## src/rtl/jam_pkg.sv

```systemverilog
// Shared types and defaults for the jam monitor slice.
// Contents: FSM state enum, default geometry constants, run-width helper.
package jam_pkg;

    localparam int unsigned DEF_DIM     = 20;
    localparam int unsigned DEF_JAM_LEN = 4;
    localparam int unsigned DEF_HOLD    = 2;
    localparam int unsigned DEF_CNT_W   = 11;

    typedef enum logic [1:0] {
        IDLE = 2'd0,
        SCAN = 2'd1,
        EVAL = 2'd2
    } state_e;

    // Bits needed to hold a count in the range 0..n inclusive.
    function automatic int unsigned run_w(input int unsigned n);
        return $clog2(n + 1);
    endfunction

endpackage

```

## src/rtl/jam_monitor_if.sv

```systemverilog
// Frame/result bus between the traffic core, the jam monitor and the status LEDs.
// master: frame producer (drives i_valid/i_cells, observes results).
// slave : jam_monitor (accepts frames, drives ready/done/results).
interface jam_monitor_if
    import jam_pkg::*;
#(
    parameter int unsigned DIM   = DEF_DIM,
    parameter int unsigned CNT_W = DEF_CNT_W
);
    localparam int unsigned RUN_W = run_w(DIM);

    logic             i_valid;
    logic [DIM-1:0]   i_cells;
    logic             o_ready;
    logic             o_done;
    logic [RUN_W-1:0] o_max_run;
    logic [RUN_W-1:0] o_occ;
    logic [CNT_W-1:0] o_exits;
    logic [CNT_W-1:0] o_frames;
    logic             o_jam;
    logic [CNT_W-1:0] o_jam_frame;

    modport master (
        output i_valid, i_cells,
        input  o_ready, o_done, o_max_run, o_occ, o_exits, o_frames, o_jam, o_jam_frame
    );

    modport slave (
        input  i_valid, i_cells,
        output o_ready, o_done, o_max_run, o_occ, o_exits, o_frames, o_jam, o_jam_frame
    );

endinterface

```

## src/rtl/run_length_scanner.sv

```systemverilog
// Serial scanner: walks one cell per cycle (bit0 first) and accumulates the
// longest run of set cells and the set-cell count.
// Ports: i_clk, i_rst (sync, active-high), i_start/i_cells load a frame,
// o_busy while scanning, o_last_c high in the cycle the final cell is consumed,
// o_max_run/o_occ hold the accumulators (final once o_busy drops).
module run_length_scanner #(
    parameter int unsigned DIM   = 20,
    parameter int unsigned RUN_W = 5
) (
    input  logic             i_clk,
    input  logic             i_rst,
    input  logic             i_start,
    input  logic [DIM-1:0]   i_cells,
    output logic             o_busy,
    output logic             o_last_c,
    output logic [RUN_W-1:0] o_max_run,
    output logic [RUN_W-1:0] o_occ
);
    localparam int unsigned IDX_W = (DIM > 1) ? $clog2(DIM) : 1;

    logic [DIM-1:0]   shreg_q;
    logic [IDX_W-1:0] idx_q;
    logic [RUN_W-1:0] run_q;
    logic [RUN_W-1:0] max_q;
    logic [RUN_W-1:0] occ_q;
    logic             busy_q;
    logic [RUN_W-1:0] run_n;

    // Run length including the cell being examined this cycle.
    always_comb begin
        run_n = '0;
        if (shreg_q[0]) begin
            run_n = run_q + RUN_W'(1);
        end
    end

    // Load on start, then consume one cell per cycle until the last index.
    always_ff @(posedge i_clk) begin
        if (i_rst) begin
            shreg_q <= '0;
            idx_q   <= '0;
            run_q   <= '0;
            max_q   <= '0;
            occ_q   <= '0;
            busy_q  <= 1'b0;
        end else if (i_start) begin
            shreg_q <= i_cells;
            idx_q   <= '0;
            run_q   <= '0;
            max_q   <= '0;
            occ_q   <= '0;
            busy_q  <= 1'b1;
        end else if (busy_q) begin
            shreg_q <= shreg_q >> 1;
            run_q   <= run_n;
            max_q   <= (run_n > max_q) ? run_n : max_q;
            occ_q   <= occ_q + RUN_W'(shreg_q[0]);
            if (idx_q == IDX_W'(DIM - 1)) begin
                busy_q <= 1'b0;
            end else begin
                idx_q <= idx_q + IDX_W'(1);
            end
        end
    end

    assign o_busy    = busy_q;
    assign o_last_c  = busy_q && (idx_q == IDX_W'(DIM - 1));
    assign o_max_run = max_q;
    assign o_occ     = occ_q;

endmodule

```

## src/rtl/jam_monitor.sv

```systemverilog
// Per-frame traffic observer: accepts an occupancy frame, scans it serially,
// then commits longest run, occupancy, exit count, frame count and a sticky
// jam flag with the index of the first frame of the jamming streak.
// Ports: i_clk, i_rst (sync, active-high), bus (jam_monitor_if.slave).
module jam_monitor
    import jam_pkg::*;
#(
    parameter int unsigned DIM     = DEF_DIM,
    parameter int unsigned JAM_LEN = DEF_JAM_LEN,
    parameter int unsigned HOLD    = DEF_HOLD,
    parameter int unsigned CNT_W   = DEF_CNT_W
) (
    input  logic          i_clk,
    input  logic          i_rst,
    jam_monitor_if.slave  bus
);
    localparam int unsigned RUN_W    = run_w(DIM);
    localparam int unsigned STREAK_W = run_w(HOLD);
    localparam logic [CNT_W-1:0] CNT_MAX = '1;

    state_e              state_q, state_d;
    logic                ready_q, ready_d;
    logic                done_q, done_d;
    logic [RUN_W-1:0]    max_run_q, max_run_d;
    logic [RUN_W-1:0]    occ_q, occ_d;
    logic [CNT_W-1:0]    exits_q, exits_d;
    logic [CNT_W-1:0]    frames_q, frames_d;
    logic                jam_q, jam_d;
    logic [CNT_W-1:0]    jam_frame_q, jam_frame_d;
    logic [CNT_W-1:0]    frame_cnt_q, frame_cnt_d;
    logic [CNT_W-1:0]    frame_idx_q, frame_idx_d;
    logic [CNT_W-1:0]    start_idx_q, start_idx_d;
    logic [STREAK_W-1:0] streak_q, streak_d;
    logic                prev_exit_q, prev_exit_d;
    logic                cur_exit_q, cur_exit_d;

    logic                scan_start_c;
    logic                scan_busy;
    logic                scan_last_c;
    logic [RUN_W-1:0]    scan_max;
    logic [RUN_W-1:0]    scan_occ;

    run_length_scanner #(
        .DIM   (DIM),
        .RUN_W (RUN_W)
    ) u_scan (
        .i_clk     (i_clk),
        .i_rst     (i_rst),
        .i_start   (scan_start_c),
        .i_cells   (bus.i_cells),
        .o_busy    (scan_busy),
        .o_last_c  (scan_last_c),
        .o_max_run (scan_max),
        .o_occ     (scan_occ)
    );

    // Next-state and next-output logic.
    always_comb begin
        state_d      = state_q;
        done_d       = 1'b0;
        max_run_d    = max_run_q;
        occ_d        = occ_q;
        exits_d      = exits_q;
        frames_d     = frames_q;
        jam_d        = jam_q;
        jam_frame_d  = jam_frame_q;
        frame_cnt_d  = frame_cnt_q;
        frame_idx_d  = frame_idx_q;
        start_idx_d  = start_idx_q;
        streak_d     = streak_q;
        prev_exit_d  = prev_exit_q;
        cur_exit_d   = cur_exit_q;
        scan_start_c = 1'b0;

        case (state_q)
            IDLE: begin
                if (bus.i_valid && ready_q && !scan_busy) begin
                    scan_start_c = 1'b1;
                    state_d      = SCAN;
                    frame_idx_d  = frame_cnt_q;
                    cur_exit_d   = bus.i_cells[DIM-1];
                    if (frame_cnt_q != CNT_MAX) begin
                        frame_cnt_d = frame_cnt_q + CNT_W'(1);
                    end
                end
            end
            SCAN: begin
                if (scan_last_c) begin
                    state_d = EVAL;
                end
            end
            EVAL: begin
                max_run_d   = scan_max;
                occ_d       = scan_occ;
                frames_d    = frame_cnt_q;
                prev_exit_d = cur_exit_q;
                // A car leaving the last cell shows up as 1 -> 0 on the exit bit.
                if (prev_exit_q && !cur_exit_q && (exits_q != CNT_MAX)) begin
                    exits_d = exits_q + CNT_W'(1);
                end
                if (scan_max >= RUN_W'(JAM_LEN)) begin
                    if (streak_q == '0) begin
                        start_idx_d = frame_idx_q;
                    end
                    if (streak_q != STREAK_W'(HOLD)) begin
                        streak_d = streak_q + STREAK_W'(1);
                    end
                end else begin
                    streak_d = '0;
                end
                // With HOLD=1 the streak starts and completes on this frame.
                if ((streak_d == STREAK_W'(HOLD)) && !jam_q) begin
                    jam_d       = 1'b1;
                    jam_frame_d = (streak_q == '0) ? frame_idx_q : start_idx_q;
                end
                done_d  = 1'b1;
                state_d = IDLE;
            end
            default: begin
                state_d = IDLE;
            end
        endcase

        ready_d = (state_d == IDLE);
    end

    // State and output registers.
    always_ff @(posedge i_clk) begin
        if (i_rst) begin
            state_q     <= IDLE;
            ready_q     <= 1'b0;
            done_q      <= 1'b0;
            max_run_q   <= '0;
            occ_q       <= '0;
            exits_q     <= '0;
            frames_q    <= '0;
            jam_q       <= 1'b0;
            jam_frame_q <= '0;
            frame_cnt_q <= '0;
            frame_idx_q <= '0;
            start_idx_q <= '0;
            streak_q    <= '0;
            prev_exit_q <= 1'b0;
            cur_exit_q  <= 1'b0;
        end else begin
            state_q     <= state_d;
            ready_q     <= ready_d;
            done_q      <= done_d;
            max_run_q   <= max_run_d;
            occ_q       <= occ_d;
            exits_q     <= exits_d;
            frames_q    <= frames_d;
            jam_q       <= jam_d;
            jam_frame_q <= jam_frame_d;
            frame_cnt_q <= frame_cnt_d;
            frame_idx_q <= frame_idx_d;
            start_idx_q <= start_idx_d;
            streak_q    <= streak_d;
            prev_exit_q <= prev_exit_d;
            cur_exit_q  <= cur_exit_d;
        end
    end

    assign bus.o_ready     = ready_q;
    assign bus.o_done      = done_q;
    assign bus.o_max_run   = max_run_q;
    assign bus.o_occ       = occ_q;
    assign bus.o_exits     = exits_q;
    assign bus.o_frames    = frames_q;
    assign bus.o_jam       = jam_q;
    assign bus.o_jam_frame = jam_frame_q;

endmodule

```

## src/flat_wrapper.sv

```systemverilog
// flat-port wrapper written by rule: the top's interface ports become plain ports
module jam_monitor_flat import jam_pkg::*;
#(
    parameter int unsigned DIM     = DEF_DIM,
    parameter int unsigned JAM_LEN = DEF_JAM_LEN,
    parameter int unsigned HOLD    = DEF_HOLD,
    parameter int unsigned CNT_W   = DEF_CNT_W
)
  (i_clk, i_rst, bus_i_valid, bus_i_cells, bus_o_ready, bus_o_done, bus_o_max_run, bus_o_occ, bus_o_exits, bus_o_frames, bus_o_jam, bus_o_jam_frame);
  jam_monitor_if #(.DIM(DIM), .CNT_W(CNT_W)) bus_i ();
  input  logic i_clk;
  input  logic i_rst;
  input wire logic [$bits(bus_i.i_valid)-1:0] bus_i_valid;
  input wire logic [$bits(bus_i.i_cells)-1:0] bus_i_cells;
  output wire logic [$bits(bus_i.o_ready)-1:0] bus_o_ready;
  output wire logic [$bits(bus_i.o_done)-1:0] bus_o_done;
  output wire logic [$bits(bus_i.o_max_run)-1:0] bus_o_max_run;
  output wire logic [$bits(bus_i.o_occ)-1:0] bus_o_occ;
  output wire logic [$bits(bus_i.o_exits)-1:0] bus_o_exits;
  output wire logic [$bits(bus_i.o_frames)-1:0] bus_o_frames;
  output wire logic [$bits(bus_i.o_jam)-1:0] bus_o_jam;
  output wire logic [$bits(bus_i.o_jam_frame)-1:0] bus_o_jam_frame;
  assign bus_i.i_valid = bus_i_valid;
  assign bus_i.i_cells = bus_i_cells;
  assign bus_o_ready = bus_i.o_ready;
  assign bus_o_done = bus_i.o_done;
  assign bus_o_max_run = bus_i.o_max_run;
  assign bus_o_occ = bus_i.o_occ;
  assign bus_o_exits = bus_i.o_exits;
  assign bus_o_frames = bus_i.o_frames;
  assign bus_o_jam = bus_i.o_jam;
  assign bus_o_jam_frame = bus_i.o_jam_frame;
  jam_monitor #(.DIM(DIM), .JAM_LEN(JAM_LEN), .HOLD(HOLD), .CNT_W(CNT_W)) u_core (.i_clk(i_clk), .i_rst(i_rst), .bus(bus_i));
endmodule
```

## config.mk

```make
export PLATFORM = ihp-sg13g2
export DESIGN_NAME = jam_monitor_flat
export DESIGN_NICKNAME = d
export VERILOG_FILES = /design/src/rtl/jam_pkg.sv /design/src/rtl/jam_monitor_if.sv /design/src/rtl/run_length_scanner.sv /design/src/rtl/jam_monitor.sv /design/src/flat_wrapper.sv
export SDC_FILE = /design/constraint.sdc
export NUM_CORES = 1
export LEC_CHECK = 0
export ABC_AREA = 0
export BUFFER_PORTS_ARGS = -buffer_cell sg13g2_buf_2
export CORE_MARGIN = 25
export CORE_UTILIZATION = 58
export DETAILED_ROUTE_END_ITERATION = 16
export PLACE_DENSITY = 0.82
export SKIP_CTS_REPAIR_TIMING = 1
export SLEW_MARGIN = 15
export SYNTH_ARGS = -nofsm -noshare
export SYNTH_HDL_FRONTEND = slang
export SYNTH_SLANG_ARGS = --single-unit
```

## constraint.sdc

```tcl
create_clock -name i_clk -period 1.4 [get_ports i_clk]
set_input_delay 0.07 -clock i_clk [delete_from_list [all_inputs] [get_ports i_clk]]
set_output_delay 0.07 -clock i_clk [all_outputs]
set_load 0.02 [all_outputs]
```

## ihp-sg13g2_excerpts/config.mk

```make
# Some lines of ihp-sg13g2/config.mk
# A value set with ?= is a default, which the design's own settings replace.
export DONT_USE_CELLS += \
sg13g2_lgcp_1 \
sg13g2_sighold \
sg13g2_slgcp_1 \
sg13g2_dfrbp_2
export IO_PLACER_V ?= Metal2
export IO_PLACER_H ?= Metal3
export CORE_MARGIN ?= 17.5
export PLACE_DENSITY ?= 0.65
export MIN_ROUTING_LAYER    ?= Metal2
export MAX_ROUTING_LAYER    ?= Metal5
```

## ihp-sg13g2_excerpts/tech.lef

```lef
# Some lines of ihp-sg13g2/lef/sg13g2_tech.lef
LAYER Metal2
  TYPE ROUTING ;
  DIRECTION VERTICAL ;
  PITCH 0.48 ;
  WIDTH 0.20 ;
END Metal2
LAYER Metal3
  TYPE ROUTING ;
  DIRECTION HORIZONTAL ;
  PITCH 0.42 ;
  WIDTH 0.20 ;
END Metal3
LAYER Metal4
  TYPE ROUTING ;
  DIRECTION VERTICAL ;
  PITCH 0.48 ;
  WIDTH 0.20 ;
END Metal4
LAYER Metal5
  TYPE ROUTING ;
  DIRECTION HORIZONTAL ;
  PITCH 0.42 ;
  WIDTH 0.20 ;
END Metal5
# Some lines of ihp-sg13g2/lef/sg13g2_stdcell.lef
SITE CoreSite
  CLASS CORE ;
  SIZE 0.48 BY 3.78 ;
END CoreSite
```

## ihp-sg13g2_excerpts/setRC.tcl

```tcl
# Some lines of ihp-sg13g2/setRC.tcl
# Resistance in kohm and capacitance in pF, per um of wire. Final timing uses extracted values instead.
set_layer_rc -layer Metal2 -resistance 2.53519E-03 -capacitance 1.69121E-04
set_layer_rc -layer Metal3 -resistance 1.54329E-03 -capacitance 1.82832E-04
set_layer_rc -layer Metal4 -resistance 6.31424E-04 -capacitance 1.66454E-04
set_layer_rc -layer Metal5 -resistance 6.84051E-04 -capacitance 8.57431E-05
set_wire_rc -signal -resistance 2.07259E-03 -capacitance 1.73072E-04
set_wire_rc -clock -resistance 2.48603E-03 -capacitance 1.44812E-04
```

## ihp-sg13g2_excerpts/cells.lib

```liberty
/* An excerpt, not the whole library; the values are those that the flow read. Cells: for some kinds
   of gate, the type with the most total area after synthesis of the first run. It also covers part
   of the worst setup path after synthesis of the first run. Delay tables are given for some arcs of
   that path. Where several tables fit an arc's edges, the slowest sets its delay; tables that set
   no delay on this path are left out. Further tables are examples, with their first few index
   points only. Everything else is left out. */
/* ihp-sg13g2/lib/sg13g2_stdcell_typ_1p20V_25C.lib */
library (sg13g2_stdcell_typ_1p20V_25C) {
  delay_model : table_lookup;
  capacitive_load_unit (1,pf);
  leakage_power_unit : "1pW";
  time_unit : "1ns";
  voltage_unit : "1V";
  nom_temperature : 25;
  nom_voltage : 1.2;
  operating_conditions (sg13g2_stdcell_typ_1p20V_25C) {
    process : 1;
    temperature : 25;
    voltage : 1.2;
  }
  power_lut_template (POWER_7x7ds1) {
    variable_1 : input_transition_time;
    variable_2 : total_output_net_capacitance;
  }
  lu_table_template (TIMING_DELAY_7x7ds1) {
    variable_1 : input_net_transition;
    variable_2 : total_output_net_capacitance;
  }
  power_lut_template (passive_POWER_7x1ds1) {
    variable_1 : input_transition_time;
  }
  cell (sg13g2_a21oi_1) {
    area : 9.072;
    cell_leakage_power : 114.477;
    pin (Y) {
      direction : "output";
      function : "!((A1*A2)+B1)";
    }
    pin (A1) {
      direction : "input";
      capacitance : 0.00301392;
      rise_capacitance : 0.00298592;
      fall_capacitance : 0.00304192;
    }
    pin (A2) {
      direction : "input";
      capacitance : 0.00304949;
      rise_capacitance : 0.00309582;
      fall_capacitance : 0.00300316;
    }
    pin (B1) {
      direction : "input";
      capacitance : 0.00287829;
      rise_capacitance : 0.0029488;
      fall_capacitance : 0.00280779;
    }
  }
  cell (sg13g2_buf_1) {
    area : 7.2576;
    cell_leakage_power : 110.317;
    pin (X) {
      direction : "output";
      function : "A";
    }
    pin (A) {
      direction : "input";
      capacitance : 0.00226339;
      rise_capacitance : 0.00229273;
      fall_capacitance : 0.00223405;
    }
  }
  cell (sg13g2_dfrbpq_1) {
    area : 48.9888;
    cell_leakage_power : 510.516;
    pin (Q) {
      direction : "output";
      function : "IQ";
    }
    pin (CLK) {
      direction : "input";
      capacitance : 0.00276968;
      rise_capacitance : 0.00296935;
      fall_capacitance : 0.00253673;
      internal_power () {
        rise_power (passive_POWER_7x1ds1) {
          index_1 ("0.0186, 0.0966");
          values ( \
            "0.0110468, 0.0106605" \
          );
        }
      }
    }
    pin (D) {
      direction : "input";
      capacitance : 0.00141962;
      rise_capacitance : 0.00140953;
      fall_capacitance : 0.00142972;
    }
    pin (RESET_B) {
      direction : "input";
      capacitance : 0.00508666;
      rise_capacitance : 0.00509659;
      fall_capacitance : 0.00507838;
    }
    ff (IQ,IQN) {
      clear : "RESET_B'";
      clocked_on : "CLK";
      next_state : "D";
    }
  }
  cell (sg13g2_mux2_1) {
    area : 18.144;
    pin (X) {
      direction : "output";
      function : "(!S*A0)+(S*A1)";
      timing () {
        related_pin : "S";
        timing_sense : negative_unate;
        timing_type : combinational;
        when : "(A0 * !A1)";
        cell_fall (TIMING_DELAY_7x7ds1) {
          index_1 ("0.0186, 0.0966, 0.174, 0.3294, 0.6408, 1.263, 2.5074");
          index_2 ("0.001, 0.0234, 0.039, 0.0648, 0.108, 0.18, 0.3");
          values ( \
            "0.138607, 0.204684, 0.240811, 0.299048, 0.395457, 0.555442, 0.821987", \
            "0.171992, 0.237997, 0.274246, 0.332492, 0.428918, 0.58914, 0.855724", \
            "0.193266, 0.259153, 0.295551, 0.353757, 0.450214, 0.610351, 0.876965", \
            "0.223782, 0.289763, 0.326061, 0.384371, 0.480781, 0.640974, 0.90745", \
            "0.268417, 0.334422, 0.370815, 0.429111, 0.525507, 0.685743, 0.952196", \
            "0.330238, 0.396961, 0.433315, 0.491585, 0.588106, 0.748273, 1.01484", \
            "0.412935, 0.481315, 0.517845, 0.576458, 0.672935, 0.833431, 1.0999" \
          );
        }
      }
    }
    pin (A0) {
      direction : "input";
      capacitance : 0.00278055;
      rise_capacitance : 0.00282301;
      fall_capacitance : 0.00273808;
    }
    pin (A1) {
      direction : "input";
      capacitance : 0.00288461;
      rise_capacitance : 0.0029269;
      fall_capacitance : 0.00284232;
    }
    pin (S) {
      direction : "input";
      capacitance : 0.00505031;
      rise_capacitance : 0.00509659;
      fall_capacitance : 0.00500403;
    }
  }
  cell (sg13g2_nand2_1) {
    area : 7.2576;
    cell_leakage_power : 81.2456;
    pin (Y) {
      direction : "output";
      function : "!(A*B)";
      internal_power () {
        related_pin : "B";
        rise_power (POWER_7x7ds1) {
          index_1 ("0.0186, 0.0966");
          index_2 ("0.001, 0.0234, 0.039");
          values ( \
            "0.00191815, 0.00206323, 0.00203896", \
            "0.00176814, 0.00192937, 0.00193448" \
          );
        }
      }
    }
    pin (A) {
      direction : "input";
      capacitance : 0.00288593;
      rise_capacitance : 0.00292764;
      fall_capacitance : 0.00284422;
    }
    pin (B) {
      direction : "input";
      capacitance : 0.00297812;
      rise_capacitance : 0.00309603;
      fall_capacitance : 0.0028602;
    }
  }
  cell (sg13g2_nor2_1) {
    area : 7.2576;
    cell_leakage_power : 82.9235;
    pin (Y) {
      direction : "output";
      function : "!(A+B)";
    }
    pin (A) {
      direction : "input";
      capacitance : 0.00304068;
      rise_capacitance : 0.00301218;
      fall_capacitance : 0.00306918;
    }
    pin (B) {
      direction : "input";
      capacitance : 0.00291906;
      rise_capacitance : 0.00299277;
      fall_capacitance : 0.00284534;
    }
  }
  cell (sg13g2_or4_1) {
    area : 14.5152;
    pin (X) {
      direction : "output";
      function : "(A+B+C+D)";
      timing () {
        related_pin : "C";
        timing_sense : positive_unate;
        timing_type : combinational;
        cell_fall (TIMING_DELAY_7x7ds1) {
          index_1 ("0.0186, 0.0966, 0.174, 0.3294, 0.6408, 1.263, 2.5074");
          index_2 ("0.001, 0.0234, 0.039, 0.0648, 0.108, 0.18, 0.3");
          values ( \
            "0.166238, 0.252877, 0.294672, 0.356589, 0.454799, 0.615515, 0.882243", \
            "0.191865, 0.279143, 0.320768, 0.382448, 0.481033, 0.642073, 0.908289", \
            "0.213231, 0.301363, 0.343039, 0.405562, 0.50387, 0.664672, 0.931329", \
            "0.247228, 0.338341, 0.380683, 0.443769, 0.542969, 0.704174, 0.971078", \
            "0.297217, 0.393971, 0.437515, 0.501449, 0.600507, 0.762731, 1.03029", \
            "0.365647, 0.474943, 0.520786, 0.586176, 0.686071, 0.84759, 1.11574", \
            "0.463388, 0.592386, 0.643482, 0.712625, 0.816076, 0.978397, 1.24595" \
          );
        }
      }
    }
    pin (A) {
      direction : "input";
      capacitance : 0.00258785;
      rise_capacitance : 0.00260102;
      fall_capacitance : 0.00257468;
    }
    pin (B) {
      direction : "input";
      capacitance : 0.00249715;
      rise_capacitance : 0.00253225;
      fall_capacitance : 0.00246206;
    }
    pin (C) {
      direction : "input";
      capacitance : 0.00246439;
      rise_capacitance : 0.00251537;
      fall_capacitance : 0.00241342;
    }
    pin (D) {
      direction : "input";
      capacitance : 0.00238229;
      rise_capacitance : 0.00248657;
      fall_capacitance : 0.00227801;
    }
  }
}
```

# ---- Yosys cells after proc, flatten, opt, wreduce, memory -nomap -nowiden
# Cells that the tools add are included.
dict set report classes {
  addsub 6
  multipliers 0
  div_mod_pow 0
  order_cmp 2
  eq_ne 7
  shift 0
  muxes 16
  bitwise 1
  n_reduce_logical 21
}
# operator n
set op_table {}
lappend op_table {{$mux 20} 2}
lappend op_table {{$add 11x1->11 const B} 2}
lappend op_table {{$ne 11x11->1 const B} 2}
lappend op_table {{$reduce_and 2->1} 6}
lappend op_table {{$mux 11} 1}
lappend op_table {{$add 5x1->5 const B} 2}
lappend op_table {{$mux 2} 5}
lappend op_table {{$logic_and 1x1->1} 6}
lappend op_table {{$logic_not 2->1} 3}
lappend op_table {{$mux 1} 6}
lappend op_table {{$add 5x1->5} 1}
lappend op_table {{$eq 5x5->1 const B} 1}
lappend op_table {{$ge 5x3->1 const B} 1}
lappend op_table {{$gt 5x5->1} 1}
lappend op_table {{$mux 5} 1}
lappend op_table {{$eq 2x2->1 const B} 2}
lappend op_table {{$pmux 2 s2} 1}
lappend op_table {{$logic_not 1->1} 3}
lappend op_table {{$reduce_and 3->1} 1}
lappend op_table {{$add 2x1->2 const B} 1}
lappend op_table {{$eq 2x1->1 const B} 1}
lappend op_table {{$ne 2x2->1 const B} 1}
lappend op_table {{$reduce_bool 2->1} 1}
lappend op_table {{$reduce_or 2->1} 1}
lappend op_table {{$not 1->1} 1}
dict set report word_totals {
  register_bits 126
  latch_bits 0
  mem_bits_rw 0
  romBits 0
  inputBits 23
  output_inout_bits 46
  word_cells 74
  mem_count 0
}

# ---- Longest topological paths before layout
# Gate-level depths: netlist of the first run.
dict set report logic_depth {
  depth_word 7
  ltp_mapped 9
  depth_no_buf 6
}

# ---- Hierarchy
# From an unflattened synthesis of the first run, not the netlist that was laid out.
dict set report unflattened {
  hier_cells 689
  hier_area_um2 11301.8
}
# module n_inst cells_per_inst area_per_inst_um2 seq_area_each_um2
set by_module_without_submodules {}
lappend by_module_without_submodules {jam_monitor 1 428 7284.8 4164.0}
lappend by_module_without_submodules {run_length_scanner 1 261 4017.0 2008.5}

# ---- Least setup slack after synthesis of the first run
# Ideal clock, no wire load.
dict set report synth_timing {
  kind {flip-flop to flip-flop}
  start {register u_core.u_scan.run_q[3]}
  end {register u_core.u_scan.max_q[1], in the netlist u_core.u_scan.o_max_run[1]}
  t_arrival_ps 1141
  slack_ps 132
  path_stages_with_launch 10
  n_path_buf 3
  path_cell_list {dfrbpq_1 > buf_8 > and4_1 > buf_4 > mux2_1 > a21oi_1 > o21ai_1 > buf_2 > or4_1 > a21oi_1}
}
dict set report synth_via {
  elab_chain_cells 4
}
# element line_no
set synth_rtl {}
lappend synth_rtl {{start: declaration} run_length_scanner.sv:23} ;# logic [RUN_W-1:0] run_q;
lappend synth_rtl {{start signal: assignment} run_length_scanner.sv:55} ;# run_q <= run_n;
lappend synth_rtl {{$add 5x1->5} run_length_scanner.sv:33} ;# run_n = run_q + RUN_W'(1);
lappend synth_rtl {{$mux 5} run_length_scanner.sv:32} ;# if (shreg_q[0]) begin
lappend synth_rtl {{$gt 5x5->1} run_length_scanner.sv:56} ;# max_q <= (run_n > max_q) ? run_n : max_q;
lappend synth_rtl {{$reduce_and 2->1 (no line)} -}
lappend synth_rtl {{end signal: assignment} run_length_scanner.sv:56}
lappend synth_rtl {{end: declaration} run_length_scanner.sv:24} ;# logic [RUN_W-1:0] max_q;
# No other way between the ends.
# A chain may end at the register's enable or synchronous reset.

# ---- Worst setup path after layout of the first run
dict set report layout_timing {
  start {register u_core.exits_q[2], in the netlist u_core.bus.o_exits[2]}
  end {register u_core.exits_q[9], in the netlist u_core.bus.o_exits[9]}
}
dict set report layout_via {
  elab_chain_cells 3
  elab_cells_between_ends 4
}
# element line_no
set layout_rtl {}
lappend layout_rtl {{start: declaration} jam_monitor.sv:26} ;# logic [CNT_W-1:0] exits_q, exits_d;
lappend layout_rtl {{start signal: assignment} jam_monitor.sv:151} ;# exits_q <= exits_d;
lappend layout_rtl {{branches (longest 3 deep; another with $add 11x1->11)} -}
# Parallel ways; which one is timed is not known.

# ---- Cells and area after synthesis of the first run, for the excerpt's cell types
# cell_type n area_um2
set synth_cells_by_type {}
lappend synth_cells_by_type {dfrbpq_1 126 6172.6}
lappend synth_cells_by_type {nand2_1 126 914.5}
lappend synth_cells_by_type {a21oi_1 90 816.5}
lappend synth_cells_by_type {nor2_1 69 500.8}
lappend synth_cells_by_type {buf_1 36 261.3}
lappend synth_cells_by_type {mux2_1 13 235.9}
lappend synth_cells_by_type {or4_1 2 29.0}
lappend synth_cells_by_type {{types not in the excerpt (28)} 191 2045.8}
lappend synth_cells_by_type {{all cells} 653 10976.3}

# ---- Worst setup path after synthesis of the first run, arc by arc
# Ideal clock, no wire load.
dict set report synth_path_start {
  kind {flip-flop to flip-flop}
  launch_clk_at_ns 0.0000
}
# cell_type arc edge_in_out in_slew_ns fanout output_load_pF cell_delay_ns
set synth_path_arcs {}
lappend synth_path_arcs {dfrbpq_1 CLK->Q rise->rise 0.0000 1 0.0087 0.1698}
lappend synth_path_arcs {buf_8 A->X rise->rise 0.0467 7 0.0213 0.0775}
lappend synth_path_arcs {and4_1 D->X rise->rise 0.0254 1 0.0039 0.1527}
lappend synth_path_arcs {buf_4 A->X rise->rise 0.0421 5 0.0200 0.0990}
lappend synth_path_arcs {mux2_1 S->X rise->fall 0.0381 1 0.0030 0.1528}
lappend synth_path_arcs {a21oi_1 A2->Y fall->rise 0.0357 2 0.0064 0.0930}
lappend synth_path_arcs {o21ai_1 B1->Y rise->fall 0.0899 1 0.0026 0.0574}
lappend synth_path_arcs {buf_2 A->X fall->fall 0.0411 6 0.0166 0.0926}
lappend synth_path_arcs {or4_1 C->X fall->fall 0.0389 1 0.0030 0.1807}
lappend synth_path_arcs {a21oi_1 A2->Y fall->rise 0.0421 1 0.0014 0.0659}
dict set report synth_capture {
  t_arrival_ns 1.1413
  required_ns 1.2736
  slack_ns 0.1323
}

==> results.py, run 1 <==
metrics = {
    "cts": {
        "clk_latency_ps": 440,
        "clk_pin_slew_ps": 40,
        "cts_made_buffers": 49,
        "cts_tree": "done",
        "root_buffer": "buf_4",
        "cts_buffer_depth": 3,
        "h-tree-depth": 5,
        "cts.sink_count": 126,
    },
    "route": {
        "route.detailed.drc": 0,
        "drt_first_pass_iters": 4,
        "wire_per_inst_um": 21.4,
        "dr_wl_metal3_um": 7550,
        "routed.top_layer": "Metal4",
        "wl_metal4_um": 727,
        "viasPerCell": 5.55,
        "metal2_length_um": 11600,
        "dr.first_iter.drc_count": 279,
        "routed_wl_um": 19800,
        "vias": 5159,
        "drt.antenna.violating_nets": 0,
    },
    "synthesis": {
        "yosysSeqAreaShare_pct": 56.2,
        "synth.distinct_cells": 35,
        "ys_warn_count": 1,
        "syn-mean-instance-area_um2": 16.8,
        "yosys_most_used_dff": "dfrbpq_1",
        "postSynthCellCount": 653,
        "synth_seq_cells": 126,
        "syn_area_um2": 11000,
        "synth_top_area_share_pct": 56.2,
        "synthTopCellsByArea": "dfrbpq_1 56%, nand2_1 8.3%, a21oi_1 7.4%, nor2_1 4.6%, nor3_1 2.5%",
        "synth_largest_area_cell": "dfrbpq_1",
        "ys_top_cells_by_count": "126 x dfrbpq_1, 126 x nand2_1, 90 x a21oi_1, 69 x nor2_1, 36 x buf_1",
    },
    "sta": {
        "rsz0062_at_grt": "no",
        "fin_tns_setup_ps": 0,
        "period_minus_slack_ps": 1300,
        "layout_worst_path_cycle_share_pct": 93.1,
        "final_hold_viol_count": 0,
        "worst_slew_pin_slew_ps": 344,
        "drv_fanout": 1,
        "report.final.slew_viol_count": 0,
        "setup_viol": 0,
        "fmax_mhz": 767,
        "clock_skew_ps": 10.6,
        "slew_headroom_pct": 86.3,
        "fin_ws_ps": 96.0,
    },
    "floorplan": {
        "start_util_pct": 59.0,
        "io_pins": 69,
        "num_rows": 36,
        "die-width_um": 188,
        "coreArea_um2": 18600,
        "nWellTaps": 0,
        "die_area_um2": 35200,
        "die_height_um": 188,
    },
    "pwr": {
        "internal-power_mw": 6.74,
        "comb_power_share_pct": 3.7,
        "power_switching_mw": 1.21,
        "seqPwrFrac_pct": 62.3,
        "pwr-share-clk_pct": 34.0,
        "p_leak_nw": 379,
        "switching_share_pct": 15.3,
        "p_per_area_nw_per_um2": 579,
        "ir_worst_vdd_mv": 5.77,
        "fin_total_pwr_mw": 7.95,
    },
    "status": {
        "violations": "fanout limit",
        "status": "complete, but fails checks",
    },
    "finish": {
        "fin_nets": 952,
        "nFillCells": 840,
        "postLayoutCellArea_um2": 13700,
        "antenna_cells": 0,
        "drive_gt1_share_pct": 14.7,
        "area_growth_pct": 25.1,
    },
    "global_route": {
        "grt_util_all_layers_pct": 7.55,
        "antenna_found_initial": 0,
        "grt_pass1_wl_um": 31900,
        "grt_pass1_vias": 5091,
        "grt_max_degree": 17,
        "grt_overflow": 0,
    },
    "place": {
        "portBuffers": 68,
        "place_area_um2": 12500,
        "place_congestion": 0.483,
        "dp_hpwl_um": 14700,
        "pre_cts_slack_ps": 69.4,
    },
    "flow_run": {
        "maxCapViolations": 0,
    },
    "setup_path": {
        "critical_path_arrival_ps": 1600,
        "crit_type": "reg2reg",
        "cp-start-kind": "flop",
        "critPathMaxFanout": 6,
        "end_kind": "flop",
        "worstPathRequired_ps": 1690,
    },
    "min_path": {
        "hold_class": "in2reg",
    },
}
[area by class of cell]
| cell class | instances | area, um2 | share of cell area [%] |
|---|---|---|---|
| clock buffer | 49 | 856 | 6.24 |
| clock inverter | 2 | 10.9 | 0.0793 |
| inverter | 16 | 88.9 | 0.648 |
| multi-input combinational | 457 | 4210 | 30.7 |
| sequential | 126 | 6180 | 45.0 |
| tie | 126 | 914 | 6.66 |
| timing repair buffer | 153 | 1470 | 10.7 |
[power by group through the flow]
stage               registers, mW  clock network (mW)  logic (mW)
floorplan                    5.00                   0       0.167
global placement             5.00                   0       0.234
detailed placement           5.01                   0       0.242
CTS                          4.96                2.73       0.244
global route                 4.96                2.92       0.328
finish                       4.96                2.70       0.292
[path summary, 6_finish.rpt]
path | from | to | slack, ps | cells after the start
max | u_core.bus.o_exits[2] | u_core.bus.o_exits[9] | 100 | 6
min | i_rst | u_core.bus.o_exits[4] | 180 | 3
max reg2reg | u_core.bus.o_exits[2] | u_core.bus.o_exits[9] | 100 | 6
min reg2reg | u_core.prev_exit_q | u_core.prev_exit_q | 300 | 2
[routing by layer]
| layer | track usage (%) | up-vias |
|---|---|---|
| Metal5 | 0 | - |
| Metal4 | 0.0994 | 0 |
| Metal3 | 10.4 | 138 |
| Metal2 | 21.0 | 2297 |
| Metal1 | - | 2724 |
[cell families (layout without fill, tap and decap cells)]
logic type,after synthesis,count (layout),share of synthesized area (%)
xor+xnor,22,22,2.91
buf+inv,69,220,5.44
mux,13,13,2.15
flops,126,126,56.2
simple gates,291,291,21.8
other cells,1,126,0.0661
compound gates,131,131,11.4
[stage by stage]
step	hold WS, ps	util (%)	std cells
2_1_floorplan	188	-	778
3_3_place_gp	241	67.0	854
3_5_place_dp	250	67.0	854
4_1_cts	-203	71.6	905
5_1_grt	150	73.8	929
6_report	176	73.8	929
[sequential cells by signal, indices dropped and copies added, names as in the netlist, 2 cells and up]
register	flops
u_core.bus.o_exits	11
u_core.bus.o_frames	11
u_core.bus.o_jam_frame	11
u_core.bus.o_max_run	5
u_core.bus.o_occ	5
u_core.frame_cnt_q	11
u_core.frame_idx_q	11
u_core.start_idx_q	11
u_core.state_q	2
u_core.streak_q	2
u_core.u_scan.idx_q	5
u_core.u_scan.o_max_run	5
u_core.u_scan.o_occ	5
u_core.u_scan.run_q	5
u_core.u_scan.shreg_q	20
[worst max-delay path: stages, from the launching register on]
cell	delay [ps]
dfrbpq_1	220
and4_2	230
and4_1	200
nor2b_1	130
and2_2	160
a21oi_1	90
nor3_1	120
[cell usage in the layout, fill, tap and decap left out, types with 2 or more instances in the layout]
cell type,netlist,routed
buf_1,36,55
and4_1,6,4
and4_2,0,2
dlygate4sd3_1,0,22
buf_2,10,73
inv_1,15,17
nor3_2,2,2
nand2b_1,10,10
dfrbpq_1,126,124
dfrbpq_2,0,2
xor2_1,11,11
a221oi_1,2,2
a21oi_1,90,90
mux2_1,13,13
xnor2_1,11,11
nor3_1,30,30
nand2_1,126,125
or4_1,2,2
nand3b_1,2,2
nand3_1,16,16
tiehi,1,126
and3_1,6,6
nand4_1,7,7
and2_1,6,5
o21ai_1,15,15
buf_8,6,17
buf_4,1,35
nor2_1,69,69
a22oi_1,22,22
nor2b_1,4,4
Note: power is estimated with default switching activity, not from simulation.
==> run 2: changes to the inputs <==
--- a/config.mk
+++ b/config.mk
@@ -7,6 +7,7 @@
 export LEC_CHECK = 0
 export ABC_AREA = 0
 export BUFFER_PORTS_ARGS = -buffer_cell sg13g2_buf_2
+export CORE_ASPECT_RATIO = 2
 export CORE_MARGIN = 25
 export CORE_UTILIZATION = 58
 export DETAILED_ROUTE_END_ITERATION = 16
==> results.py, run 2 (synthesis gave the netlist of run 1 again) <==
metrics = {
    "status": {
        "status": "complete, but fails checks",
        "violations": "fanout limit",
    },
    "finish": {
        "drive_gt1_share_pct": 14.6,
        "max_flop_register": "u_core.u_scan.shreg_q",
        "layout_common_cells": "126 x nand2_1, 126 x tiehi, 123 x dfrbpq_1, 90 x a21oi_1, 70 x buf_2",
        "antenna_cells": 0,
        "area_growth_pct": 31.8,
        "fin_cells": 938,
        "fin_nets": 961,
        "largest_reg_flops": 20,
    },
    "floorplan": {
        "nWellTaps": 0,
        "die-width_um": 147,
        "io_pins": 69,
        "die_height_um": 245,
        "num_rows": 51,
        "coreArea_um2": 18600,
        "start_util_pct": 59.0,
        "die_area_um2": 36000,
    },
    "setup_path": {
        "critPathMaxFanout": 5,
        "end_kind": "flop",
        "crit_type": "reg2reg",
        "worstPathRequired_ps": 1630,
        "slowest_stage": "dfrbpq_2",
        "ff2ff_setup_slack_ps": 40,
        "critical_path_arrival_ps": 1590,
        "reg2reg_depth": 8,
        "cpPeakStageDelay_ps": 210,
        "r2r-start": "u_core.u_scan.run_q[1]",
        "path_cells": "buf_8 > nand2b_1 > nand4_1 > o21ai_1 > a221oi_1 > buf_2 > or4_1 > a21oi_1",
        "cp-start-kind": "flop",
        "reg2reg_to": "u_core.u_scan.o_max_run[2]",
    },
    "cts": {
        "cts.sink_count": 126,
        "cts_made_buffers": 49,
        "clk_latency_ps": 360,
        "root_buffer": "buf_8",
        "cts_tree": "done",
        "h-tree-depth": 5,
        "clk_pin_slew_ps": 20,
        "cts_buffer_depth": 3,
    },
    "sta": {
        "slew_headroom_pct": 85.7,
        "period_minus_slack_ps": 1360,
        "hold_ws_ps": 41.0,
        "clock_skew_ps": 4.68,
        "setup_viol": 0,
        "layout_worst_path_cycle_share_pct": 97.0,
        "drv_fanout": 1,
        "fmax_mhz": 736,
        "final_hold_viol_count": 0,
        "worst_slew_pin_slew_ps": 359,
        "report.final.slew_viol_count": 0,
    },
    "place": {
        "portBuffers": 68,
        "placedCellCount": 856,
        "place_congestion": 0.517,
        "dp_hpwl_um": 15600,
    },
    "route": {
        "viasPerCell": 5.66,
        "wire_per_inst_um": 22.6,
        "dr.first_iter.drc_count": 383,
        "vias": 5312,
        "dr_wl_metal3_um": 6920,
        "metal2_length_um": 13200,
        "wl_metal4_um": 1100,
        "drt.antenna.violating_nets": 0,
        "drt_first_pass_iters": 5,
        "routed_wl_um": 21200,
        "route.detailed.drc": 0,
    },
    "min_path": {
        "min-delay-start": "i_rst",
        "holdPathStages": 3,
        "hold_class": "in2reg",
        "min_to": "u_core.bus.o_frames[0]",
    },
    "global_route": {
        "grt_pass1_wl_um": 32600,
        "grt_pass1_vias": 4966,
        "antenna_found_initial": 0,
        "grt_util_all_layers_pct": 7.98,
        "grt_overflow": 0,
        "grt_max_degree": 17,
    },
    "pwr": {
        "p_per_area_nw_per_um2": 689,
        "ir_worst_vdd_mv": 6.80,
        "p_leak_nw": 364,
    },
    "flow_run": {
        "maxCapViolations": 0,
    },
}
## run 2: final cells by class
| class | instances | area [um2] |
|---|---|---|
| clock buffers | 49 | 1500 |
| fillers | 744 | 4140 |
| flip-flops and latches | 126 | 6180 |
| multi-input cells | 457 | 4210 |
| tie cells | 126 | 914 |
| repair buffers | 162 | 1550 |
| inverters | 16 | 88.9 |
| clock inverters | 2 | 10.9 |
## run 2: worst max-delay path by stage
stage,start,to,cells after the start
finish,u_core.u_scan.run_q[1],u_core.u_scan.o_max_run[2],8
global route,u_core.u_scan.run_q[1],u_core.u_scan.o_max_run[2],8
detailed placement,u_core.u_scan.run_q[2],u_core.u_scan.o_max_run[0],7
CTS,u_core.u_scan.run_q[0],u_core.u_scan.o_max_run[0],8
floorplan,u_core.u_scan.run_q[3],u_core.u_scan.o_max_run[1],9
global placement,u_core.u_scan.run_q[2],u_core.u_scan.o_max_run[2],7
## run 2: report_power, final
group	internal, mW	switching (mW)
sequential	4.95	0.0267
combinational	0.104	0.189
clock	3.38	1.32
## run 2: per-layer routing
layer,global-route usage (%),up-vias,part of all wire [%]
Metal5,0,-,0
Metal4,0.337,0,5.2
Metal3,9.20,192,33
Metal2,24.4,2359,62
Metal1,-,2761,-
## run 2: stage by stage
step                      setup slack (ps)  TNS, ps  total power, mW  util [%]  area, um2
after detailed placement              32.6        0             5.25      67.2      12500
after CTS                             2.07        0             9.95      75.3      14000
after global routing                 -14.3    -15.9             10.2      77.8      14500
final                                 41.8        0             9.96      77.8      14500
after global placement                 139        0             5.24      67.2      12500
after floorplan                        132        0             5.17         -      11900
## run 2: worst max-delay path, delay by kind of cell (launching register included)
kind,cells,cell delay (ps)
AO/OA/AOI/OAI,3,370
buffers and inverters,2,210
AND/OR/NAND/NOR,3,430
flip-flops,1,210
==> run 3: changes to the inputs <==
--- a/config.mk
+++ b/config.mk
@@ -9,11 +9,13 @@
 export BUFFER_PORTS_ARGS = -buffer_cell sg13g2_buf_2
 export CORE_ASPECT_RATIO = 2
 export CORE_MARGIN = 25
-export CORE_UTILIZATION = 58
+export CORE_UTILIZATION = 59
+export CTS_CLUSTER_DIAMETER = 120
 export DETAILED_ROUTE_END_ITERATION = 16
-export PLACE_DENSITY = 0.82
+export PLACE_DENSITY = 0.83
 export SKIP_CTS_REPAIR_TIMING = 1
 export SLEW_MARGIN = 15
 export SYNTH_ARGS = -nofsm -noshare
 export SYNTH_HDL_FRONTEND = slang
+export SYNTH_HIERARCHICAL = 1
 export SYNTH_SLANG_ARGS = --single-unit
==> results.py, run 3 <==
metrics = {
    "status": {
        "status": "complete, but fails checks",
        "violations": "fanout limit",
    },
    "global_route": {
        "grt_pass1_wl_um": 34800,
        "use_metal4_pct": 0.162,
        "antenna_found_initial": 0,
        "grt_max_degree": 17,
        "busiest_layer": "Metal2",
        "grt_pass1_vias": 5339,
        "grt_overflow": 0,
        "grt_util_all_layers_pct": 8.36,
        "metal3_usage_pct": 10.4,
        "use_metal2_pct": 24.5,
    },
    "setup_path": {
        "ff2ff_setup_slack_ps": 60,
        "r2r-start": "u_core/u_scan/run_q[1]",
        "reg2reg_to": "u_core/u_scan/o_max_run[1]",
        "cp-start-kind": "flop",
        "critical_path_arrival_ps": 1580,
        "end_kind": "flop",
        "reg2reg_depth": 8,
        "crit_type": "reg2reg",
        "critPathMaxFanout": 7,
        "worstPathRequired_ps": 1640,
    },
    "floorplan": {
        "start_util_pct": 60.5,
        "io_pins": 69,
        "nWellTaps": 0,
        "die_height_um": 246,
        "coreArea_um2": 18700,
        "num_rows": 51,
        "die_area_um2": 36300,
        "die-width_um": 148,
    },
    "finish": {
        "drive_gt1_share_pct": 14.2,
        "nFillCells": 712,
        "max_flop_register": "u_core/u_scan/shreg_q",
        "area_growth_pct": 31.6,
        "final_common_cell": "nand2_1",
        "multi_input_area_um2": 4600,
        "fin_nets": 1005,
        "fin_cells": 982,
        "layout_common_cells": "132 x nand2_1, 126 x dfrbpq_1, 126 x tiehi, 104 x a21oi_1, 75 x buf_2",
        "seq_area_um2": 6170,
        "antenna_cells": 0,
        "postLayoutCellArea_um2": 14900,
        "largest_reg_flops": 20,
    },
    "pwr": {
        "fin_total_pwr_mw": 10.0,
        "p_leak_nw": 350,
        "ir_worst_vdd_mv": 7.37,
        "p_per_area_nw_per_um2": 674,
    },
    "synthesis": {
        "synth.most_common_cell": "nand2_1",
        "synth_seq_cells": 126,
        "synth_top_area_share_pct": 54.6,
        "synth.distinct_cells": 34,
        "syn-mean-instance-area_um2": 16.4,
        "postSynthCellCount": 689,
        "synth_largest_area_cell": "dfrbpq_1",
        "synthTopCellsByArea": "dfrbpq_1 55%, nand2_1 8.5%, a21oi_1 8.3%, nor2_1 4.7%, mux2_1 4.5%",
        "syn_area_um2": 11300,
        "ys_top_cells_by_count": "132 x nand2_1, 126 x dfrbpq_1, 104 x a21oi_1, 73 x nor2_1",
        "yosys_most_used_dff": "dfrbpq_1",
        "ys_warn_count": 5,
        "yosysSeqAreaShare_pct": 54.6,
    },
    "min_path": {
        "holdPathStages": 3,
        "min_to": "u_core/prev_exit_q",
        "min-delay-start": "i_rst",
        "hold_class": "in2reg",
    },
    "sta": {
        "rsz0062_at_grt": "yes",
        "fmax_mhz": 746,
        "clock_skew_ps": 5.29,
        "final_hold_viol_count": 0,
        "drv_fanout": 1,
        "hold_ws_ps": 25.3,
        "report.final.slew_viol_count": 0,
        "setup_viol": 0,
        "worst_slew_pin_slew_ps": 263,
        "slew_headroom_pct": 89.5,
        "period_minus_slack_ps": 1340,
        "layout_worst_path_cycle_share_pct": 95.7,
    },
    "route": {
        "viasPerCell": 5.75,
        "routed_wl_um": 22400,
        "wire_per_inst_um": 22.8,
        "vias": 5645,
        "dr.first_iter.drc_count": 382,
        "drt.antenna.violating_nets": 0,
        "drt_first_pass_iters": 5,
        "route.detailed.drc": 0,
    },
    "place": {
        "portBuffers": 68,
        "place_area_um2": 13000,
        "dp_hpwl_um": 16100,
        "place_congestion": 0.514,
        "placedCellCount": 910,
    },
    "cts": {
        "cts_made_buffers": 49,
        "cts_tree": "done",
        "cts.sink_count": 126,
        "clk_latency_ps": 360,
        "root_buffer": "buf_8",
        "cts_buffer_depth": 3,
        "h-tree-depth": 5,
        "clk_pin_slew_ps": 20,
    },
    "flow_run": {
        "maxCapViolations": 0,
    },
}
[run 3: cell count changes in the layout (fill, tap and decap cells not counted), sizes merged, moves of 9 or more]
cell,previous run,this run
nor4,1,11
inv,18,30
nor2b,4,14
a21oi,91,104
nand2b,10,19
mux2,13,28
a22oi,22,2
[run 3: cells by family after synthesis]
kind of cell              Yosys count  synth area share (%)
and+or+nand+nor                   327                  24.5
DFF                               126                  54.6
AOI/OAI and AO/OA                 125                  10.2
buffers and inverters              69                  4.58
muxes                              28                  4.50
xor gates and xnor gates           12                  1.54
other                               2                 0.128
[run 3: how the worst max path moves through the flow]
stage | startpoint | endpoint | slack (ps)
finish | u_core/u_scan/run_q[1] | u_core/u_scan/o_max_run[1] | 60
detailed placement | u_core/u_scan/run_q[2] | u_core/u_scan/o_max_run[1] | 10
CTS | u_core/u_scan/run_q[2] | u_core/u_scan/o_max_run[1] | 2
global route | u_core/u_scan/run_q[2] | u_core/u_scan/o_max_run[1] | -30
global placement | u_core/u_scan/run_q[2] | u_core/u_scan/o_max_run[2] | 100
floorplan | u_core/bus.o_ready | u_core/u_scan/idx_q[2] | -9
[run 3: final cells by class]
type                       instances  area share [%]
timing repair buffer             159            10.2
multi-input combinational        492            30.9
clock inverter                     2          0.0732
inverter                          28            1.06
sequential                       126            41.5
clock buffer                      49            10.1
tie                              126            6.15
[run 3: worst max-delay path, stage by stage, from the launching register on]
cell	delay [ps]
dfrbpq_1	190
buf_1	150
nand2b_1	110
nand4_1	120
a21oi_1	100
o21ai_1	90
a221oi_1	170
buf_2	130
mux2_1	160
[run 3: through the flow]
stage	utilization, %	worst slack [ps]	setup TNS (ps)
5_1_grt	79.5	-26.2	-62.7
3_5_place_dp	69.6	9.90	0
2_1_floorplan	-	-9.36	-93.6
4_1_cts	77.7	2.32	0
6_report	79.5	59.6	0
3_3_place_gp	69.6	105	0
[run 3: where the power goes]
group	switching, mW	internal, mW
Combinational	0.204	0.126
Clock	1.34	3.38
Sequential	0.0263	4.95
[run 3: layer usage]
metal | vias to the layer above | part of all wire [%] | wire length, um
Metal5 | - | 0.18 | 40
Metal4 | 3 | 5.3 | 1190
Metal3 | 218 | 35 | 7910
Metal2 | 2545 | 59 | 13300
Metal1 | 2879 | - | -
